This run uses the IHP SG13G2 PDK with a modified .lib file. The gates' delay, capacitance and power values were changed, so the results differ from those of the original IHP SG13G2. The other PDK files (.lef, .gds, wire RC) are unchanged.

<file path="src/rtl/imem_loader_pkg.sv">
// Shared types and constants for the instruction-memory loader.
// The optional trailer-byte checksum is enabled with IMEM_LOADER_CHECKSUM_EN.
package imem_loader_pkg;

    localparam int BYTE_W     = 8;
    localparam int WORD_BYTES = 4;
    localparam int IDX_W      = 2;

    typedef enum logic [2:0] {
        IDLE  = 3'd0,
        LOAD  = 3'd1,
        WRITE = 3'd2,
        DONE  = 3'd3,
        CHECK = 3'd4
    } state_t;

    function automatic logic [BYTE_W-1:0] csum_add(input logic [BYTE_W-1:0] a,
                                                   input logic [BYTE_W-1:0] b);
        return a + b;
    endfunction

endpackage

</file>
<file path="src/rtl/imem_loader_if.sv">
// Byte-stream input and instruction-memory write port of the loader.
// master = loader side, slave = byte source / memory side.
interface imem_loader_if #(
    parameter int AW = 32
);
    logic [7:0]    rx_data;
    logic          rx_valid;
    logic          rx_ready;
    logic          wea;
    logic [AW-1:0] waddr;
    logic [31:0]   wdata;

    modport master (
        input  rx_data, rx_valid,
        output rx_ready, wea, waddr, wdata
    );

    modport slave (
        output rx_data, rx_valid,
        input  rx_ready, wea, waddr, wdata
    );
endinterface

</file>
<file path="src/rtl/imem_loader_byte_packer.sv">
// Little-endian byte-to-word assembler; word presents the merged value including the byte
// being accepted this cycle, and word_full flags acceptance of the last byte of a word.
module byte_packer
    import imem_loader_pkg::*;
(
    input  logic              clk,
    input  logic              rst_n,
    input  logic              clr,
    input  logic              take,
    input  logic [BYTE_W-1:0] byte_in,
    output logic [31:0]       word,
    output logic              word_full
);

    logic [IDX_W-1:0] idx;
    logic [31:0]      acc;

    always_ff @(posedge clk or negedge rst_n) begin
        if (!rst_n) begin
            idx <= '0;
            acc <= '0;
        end else if (clr) begin
            idx <= '0;
            acc <= '0;
        end else if (take) begin
            acc[{idx, 3'b000} +: BYTE_W] <= byte_in;
            idx                          <= idx + IDX_W'(1);
        end
    end

    always_comb begin
        word = acc;
        if (take) word[{idx, 3'b000} +: BYTE_W] = byte_in;
    end

    assign word_full = take && (idx == IDX_W'(WORD_BYTES - 1));

endmodule

</file>
<file path="src/rtl/imem_loader.sv">
// Loads a byte stream into the instruction memory one packed word at a time while stalling the CPU.
// Define IMEM_LOADER_CHECKSUM_EN to require a trailing two's-complement checksum byte.
module imem_loader
    import imem_loader_pkg::*;
#(
    parameter int DEPTH = 1024,
    parameter int AW    = 32,
    parameter int CNT_W = 16
) (
    input  logic             clka,
    input  logic             rst_n,
    input  logic             start,
    input  logic [CNT_W-1:0] word_cnt,
    input  logic [AW-1:0]    base_addr,
    input  logic             abort,
    imem_loader_if.master    bus,
    output logic             cpu_hold,
    output logic             busy,
    output logic             done,
    output logic             err
);

    state_t           state, state_nxt;
    logic [AW-1:0]    addr, waddr_r;
    logic [CNT_W-1:0] remaining;
    logic [31:0]      wdata_r, pk_word;
    logic             start_ok, take, pk_clr, word_full;

    function automatic logic [AW-1:0] wrap_inc(input logic [AW-1:0] a);
        return (a >= AW'(DEPTH - 1)) ? '0 : a + AW'(1);
    endfunction

    assign start_ok = start && (state == IDLE || state == DONE);
    assign take     = bus.rx_valid && (state == LOAD);
    assign pk_clr   = start_ok || (abort && (state == LOAD || state == WRITE));

    byte_packer u_packer (
        .clk       (clka),
        .rst_n     (rst_n),
        .clr       (pk_clr),
        .take      (take),
        .byte_in   (bus.rx_data),
        .word      (pk_word),
        .word_full (word_full)
    );

    always_ff @(posedge clka or negedge rst_n) begin
        if (!rst_n) state <= IDLE;
        else        state <= state_nxt;
    end

    always_comb begin
        state_nxt    = state;
        bus.rx_ready = 1'b0;
        bus.wea      = 1'b0;
        busy         = 1'b0;
        cpu_hold     = 1'b0;
        done         = 1'b0;
        case (state)
            IDLE, DONE: begin
                done = (state == DONE);
                if (start) state_nxt = (word_cnt == '0) ? DONE : LOAD;
            end
            LOAD: begin
                bus.rx_ready = 1'b1;
                busy         = 1'b1;
                cpu_hold     = 1'b1;
                if (abort)          state_nxt = IDLE;
                else if (word_full) state_nxt = WRITE;
            end
            WRITE: begin
                bus.wea  = 1'b1;
                busy     = 1'b1;
                cpu_hold = 1'b1;
                if (abort) state_nxt = IDLE;
                else if (remaining == CNT_W'(1)) begin
`ifdef IMEM_LOADER_CHECKSUM_EN
                    state_nxt = CHECK;
`else
                    state_nxt = DONE;
`endif
                end else state_nxt = LOAD;
            end
`ifdef IMEM_LOADER_CHECKSUM_EN
            CHECK: begin
                bus.rx_ready = 1'b1;
                cpu_hold     = 1'b1;
                if (bus.rx_valid) state_nxt = DONE;
            end
`endif
            default: state_nxt = IDLE;
        endcase
    end

    // Write-port registers capture on the 4th byte so they hold steady between writes
    always_ff @(posedge clka or negedge rst_n) begin
        if (!rst_n) begin
            addr      <= '0;
            remaining <= '0;
            waddr_r   <= '0;
            wdata_r   <= '0;
        end else begin
            if (start_ok) begin
                addr      <= base_addr;
                remaining <= word_cnt;
            end else if (state == WRITE) begin
                addr      <= wrap_inc(addr);
                remaining <= remaining - CNT_W'(1);
            end
            if (state == LOAD && word_full && !abort) begin
                waddr_r <= addr;
                wdata_r <= pk_word;
            end
        end
    end

    assign bus.waddr = waddr_r;
    assign bus.wdata = wdata_r;

`ifdef IMEM_LOADER_CHECKSUM_EN
    logic [BYTE_W-1:0] sum;
    logic              err_r;

    always_ff @(posedge clka or negedge rst_n) begin
        if (!rst_n) begin
            sum   <= '0;
            err_r <= 1'b0;
        end else if (start_ok) begin
            sum   <= '0;
            err_r <= 1'b0;
        end else begin
            if (take) sum <= csum_add(sum, bus.rx_data);
            if (state == CHECK && bus.rx_valid)
                err_r <= (csum_add(sum, bus.rx_data) != 8'd0);
        end
    end

    assign err = err_r;
`else
    assign err = 1'b0;
`endif

endmodule

</file>
<file path="src/flat_wrapper.sv">
// flat-port wrapper written by rule: the top's interface ports become plain ports
module imem_loader_flat import imem_loader_pkg::*;
#(
    parameter int DEPTH = 1024,
    parameter int AW    = 32,
    parameter int CNT_W = 16
)
  (clka, rst_n, start, word_cnt, base_addr, abort, cpu_hold, busy, done, err, bus_rx_data, bus_rx_valid, bus_rx_ready, bus_wea, bus_waddr, bus_wdata);
  imem_loader_if #(.AW(AW)) bus_i ();
  input  logic clka;
  input  logic rst_n;
  input  logic start;
  input  logic [CNT_W-1:0] word_cnt;
  input  logic [AW-1:0] base_addr;
  input  logic abort;
  output logic cpu_hold;
  output logic busy;
  output logic done;
  output logic err;
  input wire logic [$bits(bus_i.rx_data)-1:0] bus_rx_data;
  input wire logic [$bits(bus_i.rx_valid)-1:0] bus_rx_valid;
  output wire logic [$bits(bus_i.rx_ready)-1:0] bus_rx_ready;
  output wire logic [$bits(bus_i.wea)-1:0] bus_wea;
  output wire logic [$bits(bus_i.waddr)-1:0] bus_waddr;
  output wire logic [$bits(bus_i.wdata)-1:0] bus_wdata;
  assign bus_i.rx_data = bus_rx_data;
  assign bus_i.rx_valid = bus_rx_valid;
  assign bus_rx_ready = bus_i.rx_ready;
  assign bus_wea = bus_i.wea;
  assign bus_waddr = bus_i.waddr;
  assign bus_wdata = bus_i.wdata;
  imem_loader #(.DEPTH(DEPTH), .AW(AW), .CNT_W(CNT_W)) u_core (.clka(clka), .rst_n(rst_n), .start(start), .word_cnt(word_cnt), .base_addr(base_addr), .abort(abort), .bus(bus_i), .cpu_hold(cpu_hold), .busy(busy), .done(done), .err(err));
endmodule
</file>
<file path="config.mk">
export PLATFORM = ihp-sg13g2
export DESIGN_NAME = imem_loader_flat
export DESIGN_NICKNAME = d
export VERILOG_FILES = /design/src/rtl/imem_loader_pkg.sv /design/src/rtl/imem_loader_if.sv /design/src/rtl/imem_loader_byte_packer.sv /design/src/rtl/imem_loader.sv /design/src/flat_wrapper.sv
export SDC_FILE = /design/constraint.sdc
export NUM_CORES = 1
export LEC_CHECK = 0
export BUFFER_PORTS_ARGS = -buffer_cell sg13g2_buf_1
export CAP_MARGIN = 20
export CORE_AREA = 24 24 241 136
export CTS_CLUSTER_SIZE = 8
export DETAILED_ROUTE_END_ITERATION = 7
export DIE_AREA = 0 0 265 160
export LIB_FILES = /design/modified/sg13g2_stdcell_typ_1p20V_25C.lib
export PLACE_DENSITY = 0.72
export SLEW_MARGIN = 5
export SYNTH_ARGS = -nofsm -noshare
export SYNTH_HDL_FRONTEND = slang
export SYNTH_SLANG_ARGS = --single-unit
export TNS_END_PERCENT = 20
</file>
<file path="constraint.sdc">
create_clock -name clka -period 1 [get_ports clka]
set_input_delay 0.05 -clock clka [delete_from_list [all_inputs] [get_ports clka]]
set_output_delay 0.05 -clock clka [all_outputs]
set_load 0.03 [all_outputs]
</file>
<file path="ihp-sg13g2_excerpts/config.mk">
# From ihp-sg13g2/config.mk (excerpt)
# A value set with ?= is a default, which the design's own settings replace.
export DONT_USE_CELLS += \
sg13g2_lgcp_1 \
sg13g2_sighold \
sg13g2_slgcp_1 \
sg13g2_dfrbp_2
export IO_PLACER_V ?= Metal2
export IO_PLACER_H ?= Metal3
export MIN_ROUTING_LAYER    ?= Metal2
export MAX_ROUTING_LAYER    ?= Metal5
</file>
<file path="ihp-sg13g2_excerpts/tech.lef">
# From ihp-sg13g2/lef/sg13g2_tech.lef (excerpt)
LAYER Metal2
  TYPE ROUTING ;
  DIRECTION VERTICAL ;
  PITCH 0.48 ;
  WIDTH 0.20 ;
END Metal2
LAYER Metal3
  TYPE ROUTING ;
  DIRECTION HORIZONTAL ;
  PITCH 0.42 ;
  WIDTH 0.20 ;
END Metal3
LAYER Metal4
  TYPE ROUTING ;
  DIRECTION VERTICAL ;
  PITCH 0.48 ;
  WIDTH 0.20 ;
END Metal4
LAYER Metal5
  TYPE ROUTING ;
  DIRECTION HORIZONTAL ;
  PITCH 0.42 ;
  WIDTH 0.20 ;
END Metal5
# From ihp-sg13g2/lef/sg13g2_stdcell.lef (excerpt)
SITE CoreSite
  CLASS CORE ;
  SIZE 0.48 BY 3.78 ;
END CoreSite
</file>
<file path="ihp-sg13g2_excerpts/setRC.tcl">
# From ihp-sg13g2/setRC.tcl (excerpt)
# Resistance in kohm and capacitance in pF, per um of wire. Final timing uses extracted values instead.
set_layer_rc -layer Metal2 -resistance 2.53519E-03 -capacitance 1.69121E-04
set_layer_rc -layer Metal3 -resistance 1.54329E-03 -capacitance 1.82832E-04
set_layer_rc -layer Metal4 -resistance 6.31424E-04 -capacitance 1.66454E-04
set_layer_rc -layer Metal5 -resistance 6.84051E-04 -capacitance 8.57431E-05
set_wire_rc -signal -resistance 2.07259E-03 -capacitance 1.73072E-04
set_wire_rc -clock -resistance 2.48603E-03 -capacitance 1.44812E-04
</file>
<file path="ihp-sg13g2_excerpts/modified/cells.lib">
/* Modified .lib (not the original IHP SG13G2 values) */
/* An excerpt, not the whole library; the values are the modified ones that the flow read. Cells:
   for some kinds of gate, the type with the most instances after synthesis of the first run. Some
   cells of the worst setup path after layout of the first run are included. Delay tables are given
   for some arcs of that path, cut to the rows and columns near its slews and loads. Of an arc's
   conditions, only those that set its delay on the path are kept. The other tables are samples, cut
   to their first index points. Other cells, attributes and tables are omitted. */
/* /design/modified/sg13g2_stdcell_typ_1p20V_25C.lib (modified) */
library (sg13g2_stdcell_typ_1p20V_25C) {
  delay_model : table_lookup;
  capacitive_load_unit (1,pf);
  leakage_power_unit : "1pW";
  time_unit : "1ns";
  voltage_unit : "1V";
  input_threshold_pct_fall : 50;
  input_threshold_pct_rise : 50;
  nom_voltage : 1.2;
  output_threshold_pct_fall : 50;
  output_threshold_pct_rise : 50;
  slew_lower_threshold_pct_fall : 20;
  slew_lower_threshold_pct_rise : 20;
  slew_upper_threshold_pct_fall : 80;
  slew_upper_threshold_pct_rise : 80;
  power_lut_template (POWER_7x7ds1) {
    variable_1 : input_transition_time;
    variable_2 : total_output_net_capacitance;
  }
  lu_table_template (TIMING_DELAY_7x7ds1) {
    variable_1 : input_net_transition;
    variable_2 : total_output_net_capacitance;
  }
  power_lut_template (passive_POWER_7x1ds1) {
    variable_1 : input_transition_time;
  }
  cell (sg13g2_a21oi_1) {
    area : 9.072;
    cell_leakage_power : 60.6728;
    pin (Y) {
      direction : "output";
      function : "!((A1*A2)+B1)";
      timing () {
        related_pin : "A1";
        timing_sense : negative_unate;
        timing_type : combinational;
        cell_rise (TIMING_DELAY_7x7ds1) {
          index_1 ("0.0186, 0.0966, 0.174");
          index_2 ("0.001, 0.0234, 0.039");
          values ( \
            "0.0398737, 0.151898, 0.228426", \
            "0.0617506, 0.179488, 0.256376", \
            "0.0737261, 0.202684, 0.280551" \
          );
        }
      }
    }
    pin (A1) {
      direction : "input";
      capacitance : 0.00352629;
      rise_capacitance : 0.00349353;
      fall_capacitance : 0.00355905;
    }
    pin (A2) {
      direction : "input";
      capacitance : 0.0035679;
      rise_capacitance : 0.00362211;
      fall_capacitance : 0.0035137;
    }
    pin (B1) {
      direction : "input";
      capacitance : 0.0033676;
      rise_capacitance : 0.0034501;
      fall_capacitance : 0.00328511;
    }
  }
  cell (sg13g2_and3_1) {
    area : 12.7008;
    cell_leakage_power : 155.462;
    pin (X) {
      direction : "output";
      function : "(A*B*C)";
      timing () {
        related_pin : "A";
        timing_sense : positive_unate;
        timing_type : combinational;
        cell_rise (TIMING_DELAY_7x7ds1) {
          index_1 ("0.0186, 0.0966, 0.174");
          index_2 ("0.001, 0.0234, 0.039");
          values ( \
            "0.0907994, 0.167163, 0.211566", \
            "0.122917, 0.199796, 0.24449", \
            "0.146297, 0.224727, 0.269443" \
          );
        }
      }
    }
    pin (A) {
      direction : "input";
      capacitance : 0.00228215;
      rise_capacitance : 0.00227574;
      fall_capacitance : 0.00228855;
    }
    pin (B) {
      direction : "input";
      capacitance : 0.00226297;
      rise_capacitance : 0.00230088;
      fall_capacitance : 0.00222506;
    }
    pin (C) {
      direction : "input";
      capacitance : 0.00227023;
      rise_capacitance : 0.00231895;
      fall_capacitance : 0.00222151;
    }
  }
  cell (sg13g2_buf_2) {
    area : 9.072;
    cell_leakage_power : 116.189;
    pin (X) {
      direction : "output";
      function : "A";
      timing () {
        related_pin : "A";
        timing_sense : positive_unate;
        timing_type : combinational;
        cell_rise (TIMING_DELAY_7x7ds1) {
          index_1 ("0.0186, 0.0966");
          index_2 ("0.001, 0.0468");
          values ( \
            "0.0527042, 0.11863", \
            "0.0878979, 0.15484" \
          );
        }
      }
    }
    pin (A) {
      direction : "input";
      capacitance : 0.00220018;
      rise_capacitance : 0.00223692;
      fall_capacitance : 0.00216344;
    }
  }
  cell (sg13g2_buf_8) {
    area : 23.5872;
    pin (X) {
      direction : "output";
      function : "A";
      timing () {
        related_pin : "A";
        timing_sense : positive_unate;
        timing_type : combinational;
        cell_rise (TIMING_DELAY_7x7ds1) {
          index_1 ("0.0186, 0.0966");
          index_2 ("0.001, 0.1872");
          values ( \
            "0.0525182, 0.120988", \
            "0.0880578, 0.157633" \
          );
        }
      }
    }
    pin (A) {
      direction : "input";
      capacitance : 0.00719526;
      rise_capacitance : 0.00731543;
      fall_capacitance : 0.00707508;
    }
  }
  cell (sg13g2_dfrbpq_1) {
    area : 48.9888;
    cell_leakage_power : 495.201;
    pin (Q) {
      direction : "output";
      function : "IQ";
    }
    pin (CLK) {
      direction : "input";
      capacitance : 0.00249271;
      rise_capacitance : 0.00267242;
      fall_capacitance : 0.00228306;
      internal_power () {
        rise_power (passive_POWER_7x1ds1) {
          index_1 ("0.0186, 0.0966");
          values ( \
            "0.00729089, 0.00703593" \
          );
        }
      }
    }
    pin (D) {
      direction : "input";
      capacitance : 0.00127766;
      rise_capacitance : 0.00126858;
      fall_capacitance : 0.00128675;
    }
    pin (RESET_B) {
      direction : "input";
      capacitance : 0.00457799;
      rise_capacitance : 0.00458693;
      fall_capacitance : 0.00457054;
    }
    ff (IQ,IQN) {
      clear : "RESET_B'";
      clocked_on : "CLK";
      next_state : "D";
    }
  }
  cell (sg13g2_dfrbpq_2) {
    area : 50.8032;
    pin (Q) {
      direction : "output";
      function : "IQ";
      timing () {
        related_pin : "CLK";
        timing_sense : non_unate;
        timing_type : rising_edge;
        cell_fall (TIMING_DELAY_7x7ds1) {
          index_1 ("0.0186, 0.0966, 0.174");
          index_2 ("0.001, 0.0468");
          values ( \
            "0.166796, 0.229169", \
            "0.204373, 0.266674", \
            "0.229688, 0.291984" \
          );
        }
      }
    }
    pin (CLK) {
      direction : "input";
      capacitance : 0.00250115;
      rise_capacitance : 0.00268116;
      fall_capacitance : 0.00229114;
    }
    pin (D) {
      direction : "input";
      capacitance : 0.00128095;
      rise_capacitance : 0.001272;
      fall_capacitance : 0.00128992;
    }
    pin (RESET_B) {
      direction : "input";
      capacitance : 0.00461765;
      rise_capacitance : 0.00462697;
      fall_capacitance : 0.00460988;
    }
    ff (IQ,IQN) {
      clear : "RESET_B'";
      clocked_on : "CLK";
      next_state : "D";
    }
  }
  cell (sg13g2_inv_1) {
    area : 5.4432;
    cell_leakage_power : 35.2818;
    pin (Y) {
      direction : "output";
      function : "!(A)";
    }
    pin (A) {
      direction : "input";
      capacitance : 0.0029248;
      rise_capacitance : 0.00297758;
      fall_capacitance : 0.00287202;
    }
  }
  cell (sg13g2_inv_2) {
    area : 7.2576;
    pin (Y) {
      direction : "output";
      function : "!(A)";
      timing () {
        related_pin : "A";
        timing_sense : negative_unate;
        timing_type : combinational;
        cell_rise (TIMING_DELAY_7x7ds1) {
          index_1 ("0.0186, 0.0966, 0.174");
          index_2 ("0.001, 0.0468");
          values ( \
            "0.0107291, 0.0505813", \
            "0.0201981, 0.0760296", \
            "0.0247959, 0.096063" \
          );
        }
      }
    }
    pin (A) {
      direction : "input";
      capacitance : 0.00578838;
      rise_capacitance : 0.00589193;
      fall_capacitance : 0.00568482;
    }
  }
  cell (sg13g2_mux2_1) {
    area : 18.144;
    cell_leakage_power : 150.267;
    pin (X) {
      direction : "output";
      function : "(!S*A0)+(S*A1)";
      timing () {
        related_pin : "S";
        timing_sense : negative_unate;
        timing_type : combinational;
        when : "(A0 * !A1)";
        cell_fall (TIMING_DELAY_7x7ds1) {
          index_1 ("0.0186, 0.0966, 0.174");
          index_2 ("0.001, 0.0234");
          values ( \
            "0.098411, 0.145326", \
            "0.122114, 0.168978", \
            "0.137219, 0.183999" \
          );
        }
      }
      internal_power () {
        related_pin : "S";
        rise_power (POWER_7x7ds1) {
          index_1 ("0.0186, 0.0966, 0.174");
          index_2 ("0.001, 0.0234, 0.039");
          values ( \
            "0.00608144, 0.00633644, 0.00635486", \
            "0.00602024, 0.00626231, 0.00630144", \
            "0.00599933, 0.00619397, 0.00623524" \
          );
        }
      }
    }
    pin (A0) {
      direction : "input";
      capacitance : 0.00297519;
      rise_capacitance : 0.00302062;
      fall_capacitance : 0.00292975;
    }
    pin (A1) {
      direction : "input";
      capacitance : 0.00308653;
      rise_capacitance : 0.00313178;
      fall_capacitance : 0.00304128;
    }
    pin (S) {
      direction : "input";
      capacitance : 0.00540383;
      rise_capacitance : 0.00545335;
      fall_capacitance : 0.00535431;
    }
  }
  cell (sg13g2_nand3_1) {
    area : 9.072;
    cell_leakage_power : 75.8508;
    pin (Y) {
      direction : "output";
      function : "!(A*B*C)";
      timing () {
        related_pin : "A";
        timing_sense : negative_unate;
        timing_type : combinational;
        cell_fall (TIMING_DELAY_7x7ds1) {
          index_1 ("0.0186, 0.0966");
          index_2 ("0.001, 0.0234");
          values ( \
            "0.0399759, 0.164021", \
            "0.0631727, 0.197544" \
          );
        }
      }
    }
    pin (A) {
      direction : "input";
      capacitance : 0.00259179;
      rise_capacitance : 0.00262417;
      fall_capacitance : 0.00255942;
    }
    pin (B) {
      direction : "input";
      capacitance : 0.00270854;
      rise_capacitance : 0.00280342;
      fall_capacitance : 0.00261366;
    }
    pin (C) {
      direction : "input";
      capacitance : 0.00268125;
      rise_capacitance : 0.00279023;
      fall_capacitance : 0.00257228;
    }
  }
  cell (sg13g2_nor2_2) {
    area : 10.8864;
    pin (Y) {
      direction : "output";
      function : "!(A+B)";
      timing () {
        related_pin : "A";
        timing_sense : negative_unate;
        timing_type : combinational;
        cell_rise (TIMING_DELAY_7x7ds1) {
          index_1 ("0.0966, 0.174, 0.3294");
          index_2 ("0.001, 0.0234");
          values ( \
            "0.0432824, 0.0944596", \
            "0.0514674, 0.110904", \
            "0.0611625, 0.136953" \
          );
        }
      }
    }
    pin (A) {
      direction : "input";
      capacitance : 0.00609349;
      rise_capacitance : 0.00604548;
      fall_capacitance : 0.00614149;
    }
    pin (B) {
      direction : "input";
      capacitance : 0.00588454;
      rise_capacitance : 0.00603868;
      fall_capacitance : 0.00573039;
    }
  }
  cell (sg13g2_nor2b_1) {
    area : 9.072;
    cell_leakage_power : 123.745;
    pin (Y) {
      direction : "output";
      function : "!(A+!B_N)";
    }
    pin (A) {
      direction : "input";
      capacitance : 0.00306965;
      rise_capacitance : 0.00314725;
      fall_capacitance : 0.00299206;
    }
    pin (B_N) {
      direction : "input";
      capacitance : 0.00237923;
      rise_capacitance : 0.00241094;
      fall_capacitance : 0.00234753;
    }
  }
  cell (sg13g2_o21ai_1) {
    area : 9.072;
    cell_leakage_power : 116.509;
    pin (Y) {
      direction : "output";
      function : "!((A1+A2)*B1)";
      timing () {
        related_pin : "A1";
        timing_sense : negative_unate;
        timing_type : combinational;
        cell_rise (TIMING_DELAY_7x7ds1) {
          index_1 ("0.0186, 0.0966");
          index_2 ("0.001, 0.0234, 0.039");
          values ( \
            "0.0474575, 0.158775, 0.234999", \
            "0.0676973, 0.181783, 0.258207" \
          );
        }
      }
      internal_power () {
        related_pin : "B1";
        rise_power (POWER_7x7ds1) {
          index_1 ("0.0186, 0.0966, 0.174");
          index_2 ("0.001, 0.0234, 0.039");
          values ( \
            "0.00157079, 0.00204713, 0.00204006", \
            "0.00142854, 0.00182821, 0.00186435", \
            "0.00156606, 0.00169404, 0.00182051" \
          );
        }
      }
    }
    pin (A1) {
      direction : "input";
      capacitance : 0.00286582;
      rise_capacitance : 0.00294455;
      fall_capacitance : 0.00278708;
    }
    pin (A2) {
      direction : "input";
      capacitance : 0.00283951;
      rise_capacitance : 0.00299841;
      fall_capacitance : 0.00268061;
    }
    pin (B1) {
      direction : "input";
      capacitance : 0.00272819;
      rise_capacitance : 0.00280468;
      fall_capacitance : 0.00265169;
    }
  }
  cell (sg13g2_or2_1) {
    area : 9.072;
    cell_leakage_power : 60.8944;
    pin (X) {
      direction : "output";
      function : "(A+B)";
      timing () {
        related_pin : "A";
        timing_sense : positive_unate;
        timing_type : combinational;
        cell_rise (TIMING_DELAY_7x7ds1) {
          index_1 ("0.0186, 0.0966, 0.174");
          index_2 ("0.001, 0.0234");
          values ( \
            "0.059185, 0.128458", \
            "0.0982069, 0.168029", \
            "0.123372, 0.194107" \
          );
        }
      }
    }
    pin (A) {
      direction : "input";
      capacitance : 0.00251812;
      rise_capacitance : 0.00250849;
      fall_capacitance : 0.00252775;
    }
    pin (B) {
      direction : "input";
      capacitance : 0.00234306;
      rise_capacitance : 0.00239594;
      fall_capacitance : 0.00229018;
    }
  }
  cell (sg13g2_tielo) {
    area : 7.2576;
    cell_leakage_power : 49.7493;
    pin (L_LO) {
      direction : "output";
      function : "0";
    }
  }
  cell (sg13g2_xnor2_1) {
    area : 14.5152;
    cell_leakage_power : 122.703;
    pin (Y) {
      direction : "output";
      function : "!(A^B)";
      timing () {
        related_pin : "A";
        timing_sense : non_unate;
        timing_type : combinational;
        cell_rise (TIMING_DELAY_7x7ds1) {
          index_1 ("0.0186, 0.0966, 0.174");
          index_2 ("0.001, 0.0234");
          values ( \
            "0.0402531, 0.137947", \
            "0.060634, 0.161751", \
            "0.0732949, 0.182312" \
          );
        }
      }
    }
    pin (A) {
      direction : "input";
      capacitance : 0.00567801;
      rise_capacitance : 0.00571153;
      fall_capacitance : 0.00564449;
    }
    pin (B) {
      direction : "input";
      capacitance : 0.00513919;
      rise_capacitance : 0.00516071;
      fall_capacitance : 0.00511768;
    }
  }
}
</file>
Results with the modified .lib:
# --- Word-level counts from Yosys, hierarchy flattened ---
# Cells that the tools add are included.
word_totals:
  memories: 0
  romBits: 0
  latch_bits: 0
  word_cells: 59
  register_bits: 149
  mem_bits_rw: 0
  input_bits: 61
classes:
  bitwise: 0
  muxes: 21
  magnitude_cmp: 1
  n_mul: 0
  n_eq_ne: 7
  n_shift: 2
  div: 0
  n_reduce_logical: 17
  addsub: 4
op_table:
  columns: ["cell", "count"]
  rows:
  - ["two-way mux 32 bit", 5]
  - ["adder 32 x 1 -> 32 bit, second input constant", 1]
  - ["bitwise mux 32 bit", 1]
  - ["greater-or-equal comparator 32 x 10 -> 1 bit, second input constant", 1]
  - ["two-way mux 16 bit", 2]
  - ["variable shift 8 x 7 -> 32 bit, first input constant", 1]
  - ["indexed part select 8 x 7 -> 32 bit", 1]
  - ["equality test 16 x 1 -> 1 bit, second input constant", 1]
  - ["logical NOT 16 bit", 1]
  - ["subtractor 16 x 1 -> 16 bit, second input constant", 1]
  - ["two-way mux 3 bit", 4]
  - ["case mux 3 bit (3 select lines)", 1]
  - ["two-way mux 2 bit", 4]
  - ["negation 5 -> 7 bit", 1]
  - ["equality test 3 x 2 -> 1 bit, second input constant", 2]
  - ["logical AND 1 bit", 6]
  - ["two-way mux 1 bit", 4]
  - ["nonzero test 2 bit", 2]
  - ["OR reduction 2 bit", 2]
  - ["equality test 3 x 1 -> 1 bit, second input constant", 1]
  - ["logical NOT 3 bit", 1]
  - ["logical OR 1 bit", 3]
  - ["inequality test 3 x 2 -> 1 bit, second input constant", 1]
  - ["adder 2 x 1 -> 2 bit, second input constant", 1]
  - ["other kinds (4)", 4]

# --- Depth between registers and ports, before layout ---
# Gate-level depths: netlist of the first run.
logic_depth:
  word_depth: 6
  mapped_depth: 9
  depth_no_buf: 6

# --- Cells and area by module ---
# Synthesis of the first run repeated with hierarchy kept, for this count alone.
unflattened:
  cells_unflattened: 600
  hier_area_um2: 12381.3
by_module_without_submodules:
  columns: ["mod", "cells_per_inst", "seq_area_each_um2", "area_per_inst_um2", "instances"]
  rows:
  - ["imem_loader", 466, 5584.7, 9418.4, 1]
  - ["byte_packer", 134, 1665.6, 2962.9, 1]

# --- Worst setup path after synthesis of the first run ---
# OpenSTA, ideal clock, no wires.
synth_timing:
  kind: "register to register"
  from: "register u_core.state[0]"
  to: "register u_core.wdata_r[10] (netlist: u_core.bus.wdata[10])"
  required_time_ns: 0.881
  stages_incl_launch_ff: 9
  arrival_time_ns: 0.864
  path_buffers: 2
  setup_slack_ns: 0.017
  setup_time_ns: 0.119
  path_cell_list: "dfrbpq_1 buf_8 nand2b_2 inv_2 nand3_1 nor2_1 buf_2 mux2_1 mux2_1"
synth_between:
  elab_chain_len: 5
  elab_cells_between_ends: 6
  classes_between: "1 x eq/ne; 1 x mux; 4 x reduce/logical"
synth_lines:
  columns: ["element", "line", "text"]
  rows:
  - ["from (decl)", "imem_loader.sv:23", "state_t state, state_nxt;"]
  - ["from (signal assigned)", "imem_loader.sv:49", "else state <= state_nxt;"]
  - ["equality test 3 x 1 -> 1 bit *", "imem_loader.sv:34, imem_loader.sv:110", null]
  - ["logical AND 1 bit", "imem_loader.sv:34", "assign take = bus.rx_valid && (state == LOAD);"]
  - ["logical AND 1 bit", "imem_loader_byte_packer.sv:36", "assign word_full = take && (idx == IDX_W'(WORD_BYTES - 1));"]
  - ["logical AND 1 bit (2 in a row)", "imem_loader.sv:110", "if (state == LOAD && word_full && !abort) begin"]
  - ["to (signal assigned)", "imem_loader.sv:112", "wdata_r <= pk_word;"]
  - ["to (decl)", "imem_loader.sv:26", "logic [31:0] wdata_r, pk_word;"]
# Mark *: on every way between the ends. The rest lies on a longest branch, timed or not.
# A chain may end at the register's enable or synchronous reset.

# --- Worst setup path after layout of the first run ---
layout_timing:
  from: "register u_core.state[1]"
  to: "register u_core.wdata_r[9] (netlist: u_core.bus.wdata[9])"
# The elaborated chain is that of the path after synthesis.

# --- Cells and area after synthesis of the first run, for the excerpt's cell types ---
synth_cell_usage:
  columns: ["cell", "count", "total_area_um2"]
  rows:
  - ["dfrbpq_1", 140, 6858.4]
  - ["mux2_1", 90, 1633.0]
  - ["o21ai_1", 49, 444.5]
  - ["nand3_1", 38, 344.7]
  - ["inv_1", 32, 174.2]
  - ["nor2b_1", 27, 244.9]
  - ["a21oi_1", 18, 163.3]
  - ["buf_2", 14, 127.0]
  - ["buf_8", 9, 212.3]
  - ["xnor2_1", 6, 87.1]
  - ["and3_1", 5, 63.5]
  - ["nor2_2", 2, 21.8]
  - ["or2_1", 2, 18.1]
  - ["inv_2", 2, 14.5]
  - ["tielo", 1, 7.3]
  - ["types not in the excerpt (19)", 124, 1219.1]
  - ["total", 559, 11633.7]

# --- Worst setup path after layout of the first run, arc by arc ---
# Extracted parasitics: loads include the wires, and delays are computed at the effective capacitance, not at the whole load.
layout_launch:
  kind: "register to register"
  launch_clock_arrival_ns: 0.3115
layout_path_arcs:
  columns: ["cell", "arc", "edges", "input_wire_delay_ns", "in_slew_ns", "fanout", "load_pF", "cell_delay_ns", "out_arrival_ns"]
  rows:
  - ["dfrbpq_2", "CLK to Q", "rise to fall", 0.0000, 0.0217, 3, 0.0147, 0.1868, 0.4983]
  - ["nand2b_2", "A_N to Y", "fall to fall", 0.0002, 0.0355, 3, 0.0196, 0.1225, 0.6210]
  - ["inv_2", "A to Y", "fall to rise", 0.0001, 0.0649, 3, 0.0138, 0.0300, 0.6510]
  - ["buf_2", "A to X", "rise to rise", 0.0002, 0.0251, 2, 0.0098, 0.0684, 0.7196]
  - ["nand3_1", "A to Y", "rise to fall", 0.0001, 0.0294, 2, 0.0125, 0.1073, 0.8270]
  - ["nor2_2", "A to Y", "fall to rise", 0.0002, 0.1176, 2, 0.0222, 0.0957, 0.9228]
  - ["buf_8", "A to X", "rise to rise", 0.0004, 0.0783, 4, 0.0343, 0.0919, 1.0152]
  - ["mux2_1", "S to X", "rise to fall", 0.0002, 0.0301, 2, 0.0109, 0.1226, 1.1380]
  - ["mux2_1", "A1 to X", "fall to fall", 0.0001, 0.0406, 1, 0.0091, 0.0945, 1.2326]
layout_capture:
  arrival_time_ns: 1.2327
  required_time_ns: 1.2003
  setup_slack_ns: -0.0324

Results with the modified .lib:
==> results of run 1 <==
[cells by family after synthesis]
| logic type | after synthesis | share of synthesized area (%) |
|---|---|---|
| multiplexers | 90 | 14.04 |
| flip-flops | 140 | 58.95 |
| XOR/XNOR | 8 | 0.9981 |
| AND/OR/NAND/NOR | 158 | 12.57 |
| buffers and inverters | 82 | 6.784 |
| AO/OA/AOI/OAI | 80 | 6.595 |
| other | 1 | 0.06238 |
[worst min-delay path, stage by stage]
cell	delay, ns
buf_1	0.13
o21ai_1	0.06
a21o_1	0.06
[flip-flops by register name, summed over array words and instances, names as in the netlist]
| register | flops |
|---|---|
| u_core.addr | 32 |
| u_core.bus.waddr | 32 |
| u_core.bus.wdata | 32 |
| u_core.remaining | 16 |
| u_core.state | 2 |
| u_core.u_packer.acc | 24 |
| u_core.u_packer.idx | 2 |
[Yosys cell counts]
master	n	area, um2
dfrbpq_1	140	6858
mux2_1	90	1633
o21ai_1	49	444.5
nand3_1	38	344.7
inv_1	32	174.2
nor2b_1	27	244.9
nand2_1	22	159.7
a21oi_1	18	163.3
nor4_1	16	174.2
buf_1	14	101.6
buf_2	14	127.0
nor3_1	13	117.9
nor2_1	12	87.09
buf_4	11	159.7
buf_8	9	212.3
nand4_1	7	76.20
a21o_1	6	76.20
xnor2_1	6	87.09
a22oi_1	5	54.24
and2_1	5	45.36
and3_1	5	63.50
nand2b_1	3	27.22
a221oi_1	2	29.03
inv_2	2	14.52
nor2_2	2	21.77
or2_1	2	18.14
xor2_1	2	29.03
and4_1	1	14.52
nand2_2	1	10.89
nand2b_2	1	14.52
nand3b_1	1	12.70
nor3_2	1	16.33
or3_1	1	12.70
tielo	1	7.258
[final timing paths]
path                                         to  cells past startpoint  slack (ns)
setup / recovery            u_core.bus.wdata[9]                      8       -0.03
hold / removal                  u_core.state[0]                      3        0.02
setup reg to reg            u_core.bus.wdata[9]                      8       -0.03
hold reg to reg            u_core.bus.wdata[12]                      1        0.28
max in group asynchronous  u_core.bus.waddr[10]                      5        0.22
min in group asynchronous        u_core.addr[6]                      2        0.35
[metrics by stage]
stage                     worst slack (ns)  cells
after floorplan                    0.01668    559
after global placement            0.006286    768
after global routing              -0.09806    895
after detailed placement          -0.03601    768
after CTS                        -0.007208    885
final                             -0.03238    895
[metal layers]
layer / track usage, % / share of wire, % / vias to the layer above
Metal5: 0 / 0.077 / -
Metal4: 0.5676 / 6.0 / 2
Metal3: 11.54 / 37 / 228
Metal2: 21.68 / 56 / 2541
Metal1: - / - / 2710
[cell type report]
type	instances	area share (%)
Timing Repair Buffer	323	21.86
Tie cell	1	0.04473
Clock buffer	49	9.270
Inverter	34	1.163
Multi-Input combinational cell	336	24.97
Sequential cell	140	42.29
Clock inverter	12	0.4025
[power groups by stage]
stage          Sequential, mW  Combinational (mW)  Clock, mW
2_1_floorplan            5.97               0.841          0
3_3_place_gp             5.88                1.45          0
3_5_place_dp             5.89                1.49          0
4_1_cts                  5.86                1.65       6.49
5_1_grt                  5.95                2.08       6.81
6_report                 5.90                1.91       6.50
[timing repair]
item,in CTS,in global routing
hold buffers,56,1
endpoints found under the setup margin,76,134
gates resized for setup,13,82
hold endpoints to repair,83,2
setup buffers,0,9
pin swaps,0,11
==> out/metrics.csv, run 1 <==
metric;value;unit
status;complete, but fails checks;
io_pins;131;
grt_usage;8.172;%
slowest_delay;0.19;ns
ys_types;34;
firstDrtPassIters;4;
clockPowerShare;45.4;%
cp-start-kind;flip-flop;
wl_metal2;15460;um
synth.avg_cell_area;20.81;um2
tns;-0.1291;ns
h-tree-depth;5;
fp.coreArea;0.02296;mm2
rsz0062_at_grt;yes;
dieArea;0.04240;mm2
die_h;160;um
cp_slowest_cell;dfrbpq_2;
syn_nets;620;
port_buffers;129;
hold_class;input pin to flip-flop;
finalCriticalPeriod;1.032;ns
min_from;abort;
grt_max_degree;17;
antenna_found_initial;0;
finalCritPeriodShare;103.2;%
powerDensity;881.6;mW/mm2
initial_core_util;50.66;%
cp_top_family;simple AND/OR/NAND/NOR gates;
cp-end-kind;flip-flop;
clock-sinks;140;
pwr-share-comb;13.4;%
crit_chain;nand2b_2 -> inv_2 -> buf_2 -> nand3_1 -> nor2_2 -> buf_8 -> mux2_1 -> mux2_1;
synth_cells;559;
numCtsBuffers;49;
leakage;478.4;nW
multi_input_area;0.004052;mm2
cellInternalPower;11.11;mW
clkSlewWorstSetupHoldPaths;0.02;ns
yosysWarnings;1;
vias;5481;
worstMarginPinSlew;0.2037;ns
final_common_cell;buf_1;
critPathMaxFanout;4;
switching_share;22.32;%
worst-path-buf-inv;3;
wl;27400;um
viasPerCell;6.124;
slew_headroom;91.88;%
peakVddDrop;0.01374;V
layout_common_cells;buf_1, dfrbpq_1, mux2_1, dlygate4sd3_1, buf_8;
seqCellArea;0.006862;mm2
post-dp-hpwl;18690;um
maxCapViolCount;0;
violations;max-fanout violations, negative setup slack;
finalSetupViolations;9;
fin_area;0.01623;mm2
cts_tree;done;
antenna_cells;0;
crit_top_cell;mux2_1;
seqPwrFrac;41.2;%
finalClockSkew;0.008391;ns
ys_ff_latch;140;
whs;0.02272;ns
placementRows;28;
final.fill_count;913;
drc;0;
grt_pass1_wl;39740;um
fin_util;70.66;%
grt_pass1_vias;5423;
nets;946;
syn_area;0.01163;mm2
cp.required;1.20;ns
drt_iter0_drc;376;
drv_fanout;1;
report.final.slew_viol_count;0;
place_area;0.01298;mm2
crit_arrival;1.23;ns
metal3WireLength;10280;um
worstSetupPathType;flip-flop to flip-flop;
hold_viol_final;0;
yosysSeqAreaShare;58.95;%
setup_ws;-0.03238;ns
wl_per_cell;30.62;um
cts_buffer_depth;3;
tap_cells;0;
power.switching;3.193;mW
ant_nets;0;
dr_wl_metal4;1645;um
max_freq;968.6;MHz
die_w;265;um
reg2reg_from;u_core.state[1];
area_delta_synth_final;39.47;%
drive_above_1_share;15.20;%
power;14.30;mW
critPathLaunch;u_core.state[1];
clock_latency;0.32;ns
root_buffer;buf_8;
gp_congestion;0.4807;
grt.overflow.total;0;
Power figures use the tool's default switching activity.
==> inputs of run 2 (changes only) <==
Settings changed: CORE_AREA 24 24 241 136 to 24 24 304 168, DIE_AREA 0 0 265 160 to 0 0 328 192, PLACE_DENSITY 0.72 to 0.46.
Results with the modified .lib:
==> out/metrics.csv, run 2 (synthesized netlist as in run 1, its figures left out) <==
metric;value;unit;change
status;complete, but fails checks;;
violations;max-fanout violations, negative setup slack;;
antenna_cells;0;;unchanged
firstDrtPassIters;4;;unchanged
finalClockSkew;0.005552;ns;-0.002839 ns
slew_headroom;91.94;%;about the same
grt.overflow.total;0;;unchanged
gp_congestion;0.4852;;+0.94%
numCtsBuffers;49;;unchanged
crit_arrival;1.15;ns;-0.08 ns
hold_viol_final;0;;unchanged
leakage;1298;nW;+170%
finalCriticalPeriod;1.016;ns;-0.01641 ns
ant_nets;0;;unchanged
dr_wl_metal4;185;um;-89%
max_freq;984.3;MHz;+1.6%
drv_fanout;1;;unchanged
worstSetupPathType;flip-flop to flip-flop;;
report.final.slew_viol_count;0;;unchanged
dp.cells;781;;+1.7%
wl;26160;um;-4.5%
rsz0062_at_grt;yes;;
worst-path-buf-inv;3;;unchanged
cp.required;1.13;ns;-0.07 ns
viasPerCell;5.467;;-11%
vias;4937;;-9.9%
io_pins;131;;unchanged
antenna_found_initial;0;;unchanged
nets;954;;+0.85%
slowest_delay;0.18;ns;about the same
grt_pass1_wl;38690;um;-2.6%
drive_above_1_share;15.06;%;-0.13 points
root_buffer;buf_16;;
maxCapViolCount;0;;unchanged
tap_cells;0;;unchanged
min_from;bus_rx_data[7];;
initial_core_util;29.73;%;-21 points
hold_class;input pin to flip-flop;;
clock-sinks;140;;unchanged
rr_endpoint;u_core.addr[7];;
worstMarginPinSlew;0.2021;ns;-0.001571 ns
fp.coreArea;0.03914;mm2;+70%
crit_chain;nor4_2 -> buf_2 -> nand4_1 -> buf_2 -> nor3_2 -> buf_2 -> o21ai_1 -> nand3_1;;
whs;0.03829;ns;+0.01557 ns
cp_top_family;simple AND/OR/NAND/NOR gates;;
layout_common_cells;buf_1, dfrbpq_1, mux2_1, buf_16, dlygate4sd3_1;;
finalSetupViolations;3;;-6
min_to;u_core.bus.wdata[31];;
peakVddDrop;0.008442;V;-39%
port_buffers;129;;unchanged
dieArea;0.06298;mm2;+49%
grt_usage;5.420;%;-2.8 points
reg2reg_slack;-0.02;ns;+0.02 ns
critPathMaxFanout;5;;+1
metal3WireLength;10880;um;+5.9%
finalCritPeriodShare;101.6;%;-1.6 points
post-dp-hpwl;19940;um;+6.7%
area_delta_synth_final;44.92;%;
die_h;192;um;+20%
wl_per_cell;28.97;um;-5.4%
crit_top_cell;buf_2;;
cts_tree;done;;
final_common_cell;buf_1;;
powerDensity;990.7;mW/mm2;+12%
place_ws;-0.06137;ns;-0.02536 ns
clock_latency;0.25;ns;-0.07 ns
cts_buffer_depth;3;;unchanged
grt_pass1_vias;5412;;-0.20%
drt_iter0_drc;148;;-61%
reg2reg_from;u_core.addr[22];;
cp-start-kind;flip-flop;;
r2r_cells;8;;unchanged
h-tree-depth;5;;unchanged
holdPathStages;2;;-1
placementRows;37;;+32%
fin_cells;903;;+0.89%
cp_slowest_cell;dfrbpq_2;;
wl_metal2;15090;um;-2.4%
die_w;328;um;+24%
drc;0;;unchanged
clkSlewWorstSetupHoldPaths;0.02;ns;about the same
setup_ws;-0.01597;ns;+0.01641 ns
final.fill_count;2286;;+150%
grt_max_degree;17;;unchanged
cp-end-kind;flip-flop;;
## run 2: timing repair
action	in CTS	in global routing
hold buffers	54	0
endpoints found under the setup margin	89	134
pin swaps	3	11
resized for setup	17	65
hold endpoints to repair	54	0
setup buffers	0	7
cloned	0	0
## run 2: metrics by stage
step	power, mW	util [%]	area [um2]	TNS, ns
6_report	16.70	43.08	16860	-0.02240
5_1_grt	17.34	43.08	16860	-2.392
4_1_cts	16.76	41.69	16320	-0.6114
3_5_place_dp	7.441	33.41	13080	-2.263
3_3_place_gp	7.431	33.41	13080	-0.5584
2_1_floorplan	6.808	-	11630	0
## run 2: worst max path at each step
stage / from / to / slack, ns / depth (start not counted)
floorplan: u_core.state[0] / u_core.bus.wdata[10] / 0.02 / 8
global route: u_core.addr[22] / u_core.addr[9] / -0.09 / 8
global placement: u_core.addr[14] / u_core.addr[2] / -0.03 / 6
CTS: u_core.state[1] / u_core.bus.waddr[5] / -0.02 / 7
finish: u_core.addr[22] / u_core.addr[7] / -0.02 / 8
detailed placement: u_core.state[1] / u_core.bus.waddr[12] / -0.06 / 7
## run 2: report_power, final
part / total [mW] / internal (mW) / switching [mW]
sequential: 5.87 / 5.60 / 0.277
clock: 9.10 / 6.92 / 2.18
combinational: 1.73 / 0.797 / 0.937
## run 2: layout make-up
| cell class | count | area [um2] | area share (%) |
|---|---|---|---|
| tie cells | 1 | 7.258 | 0.04305 |
| clock buffers | 49 | 2223 | 13.18 |
| flip-flops and latches | 140 | 6866 | 40.72 |
| clock inverters | 12 | 65.32 | 0.3874 |
| repair buffers | 331 | 3458 | 20.51 |
| multi-input cells | 336 | 4052 | 24.03 |
| inverters | 34 | 188.7 | 1.119 |
## run 2: per-layer routing
| layer | vias up | GRT usage [%] | part of all wire (%) |
|---|---|---|---|
| Metal5 | - | 0 | 0 |
| Metal4 | 0 | 0 | 0.71 |
| Metal3 | 42 | 8.502 | 42 |
| Metal2 | 2167 | 13.76 | 58 |
| Metal1 | 2728 | - | - |
## run 2: worst register-to-register path, delay by kind of cell (launching register included)
family | cells | stage delay, ns
flops | 1 | 0.18
buf+inv | 3 | 0.30
compound gates | 1 | 0.04
simple gates | 4 | 0.38
==> inputs of run 3 (changes only) <==
Settings changed: BUFFER_PORTS_ARGS -buffer_cell sg13g2_buf_1 to not set, DONT_BUFFER_PORTS set to 1, PLACE_DENSITY 0.46 to 0.42.
Results with the modified .lib:
==> out/metrics.csv, run 3 (synthesized netlist as in run 1, its figures left out) <==
metric;value;unit;change
crit_arrival;1.09;ns;-0.06 ns
cp.required;1.13;ns;about the same
grt.overflow.total;0;;unchanged
max_freq;1036;MHz;+5.2%
wl_per_cell;33.38;um;+15%
drt_iter0_drc;194;;+31%
tns;0;ns;+0.02240 ns
firstDrtPassIters;4;;unchanged
port_buffers;0;;-100%
clock-sinks;140;;unchanged
finalCritPeriodShare;96.54;%;-5.1 points
drc;0;;unchanged
hold_class;input pin to asynchronous set/reset pin;;
nets;826;;-13%
maxCapViolCount;0;;unchanged
antenna_cells;0;;unchanged
drive_above_1_share;16.65;%;+1.6 points
worstMarginPinSlew;0.2146;ns;+0.01245 ns
final.fill_count;2304;;+0.79%
status;complete, but fails checks;;
grt_usage;5.421;%;about the same
clock_latency;0.25;ns;about the same
fp.coreArea;0.03914;mm2;unchanged
slew_headroom;91.44;%;-0.50 points
clkSlewWorstSetupHoldPaths;0.02;ns;about the same
cp-end-kind;flip-flop;;
gp_congestion;0.4869;;+0.35%
hold_viol_final;102;;+102
initial_core_util;29.73;%;unchanged
reg2reg_slack;0.03;ns;+0.05 ns
worstSetupPathType;flip-flop to flip-flop;;
cts_tree;done;;
vias;4623;;-6.4%
fin_area;0.01597;mm2;-5.3%
powerDensity;1038;mW/mm2;+4.8%
finalClockSkew;0.006313;ns;+0.0007606 ns
die_h;192;um;unchanged
final_common_cell;dfrbpq_1;;
leakage;1347;nW;+3.8%
placementRows;37;;unchanged
whs;-0.07090;ns;-0.1092 ns
report.final.slew_viol_count;0;;unchanged
area_delta_synth_final;37.27;%;
multi_input_area;0.004057;mm2;+0.13%
cp-start-kind;flip-flop;;
post-dp-hpwl;18570;um;-6.9%
critPathMaxFanout;6;;+1
grt_pass1_vias;4995;;-7.7%
peakVddDrop;0.01956;V;+130%
h-tree-depth;5;;unchanged
io_pins;131;;unchanged
tap_cells;0;;unchanged
layout_common_cells;dfrbpq_1, mux2_1, buf_1, dlygate4sd3_1;;
violations;negative hold slack, max-fanout violations;;
die_w;328;um;unchanged
grt_pass1_wl;38230;um;-1.2%
dieArea;0.06298;mm2;unchanged
finalSetupViolations;0;;-3
grt_max_degree;114;;+97
antenna_found_initial;0;;unchanged
place_area;0.01203;mm2;-8.0%
rsz0062_at_grt;yes;;
root_buffer;buf_16;;
cts_buffer_depth;3;;unchanged
viasPerCell;5.965;;+9.1%
numCtsBuffers;49;;unchanged
wl;25870;um;-1.1%
finalCriticalPeriod;0.9654;ns;-0.05056 ns
drv_fanout;1;;unchanged
seqCellArea;0.006862;mm2;about the same
ant_nets;0;;unchanged
run 3: changes by cell type in the layout (fill, tap and decap cells not counted), sizes merged:
cell	change
buf	-135
dlygate4sd3	+7
run 3: repair_timing:
action / 4_1_cts / 5_1_grt
endpoints found under the setup margin: 132 / 135
endpoints found under the hold margin: 135 / 1
setup buffers: 6 / 3
gates cloned: 0 / 0
hold buffers: 60 / 1
pin swaps: 5 / 10
gates resized for setup: 37 / 54
run 3: final cells by class:
class,instances,area share (%)
tie cells,1,0.04544
repair buffers,203,16.08
inverters,34,1.182
flip-flops and latches,140,42.97
clock buffers,49,13.92
clock inverters,12,0.4090
multi-input cells,336,25.40
run 3: metal layers:
layer | vias up | wire length [um] | track usage (%)
Metal1 | 2476 | - | -
Metal2 | 2116 | 14920 | 13.99
Metal3 | 31 | 10770 | 8.325
Metal4 | 0 | 182 | 0
Metal5 | - | 0 | 0
run 3: power breakdown:
| group | total (mW) | internal (mW) | switching, mW |
|---|---|---|---|
| combinational | 1.42 | 0.747 | 0.670 |
| sequential | 6.05 | 5.60 | 0.454 |
| clock | 9.11 | 6.92 | 2.19 |
run 3: path summary, 6_finish.rpt:
path                                 start                      to  depth (start not counted)
max reg2reg                u_core.state[1]          u_core.addr[3]                          8
min in group clka                    start    u_core.remaining[11]                          4
min                                  rst_n  u_core.u_packer.acc[9]                          0
max in group asynchronous            rst_n    u_core.bus.wdata[22]                          3
max                        u_core.state[1]          u_core.addr[3]                          8
min reg2reg                u_core.addr[21]         u_core.addr[21]                          2
run 3: worst max-delay path: stages (launching register included):
cell,delay [ns]
dfrbpq_1,0.17
buf_2,0.07
nand2b_2,0.06
and3_2,0.17
nor3_2,0.10
buf_8,0.09
o21ai_1,0.03
buf_2,0.09
o21ai_1,0.06
run 3: metrics by stage:
step                hold slack, ns  setup slack, ns  std cells  util (%)  power (mW)
floorplan                   0.1293          0.01668        559         -       6.808
global placement            0.1338         -0.08386        640     30.73       7.202
detailed placement          0.1329          -0.1105        640     30.73       7.207
CTS                       0.006434         -0.02414        767     39.71       16.63
global route              0.007275         -0.02742        775     40.80       17.20
finish                    -0.07090          0.03459        775     40.80       16.58
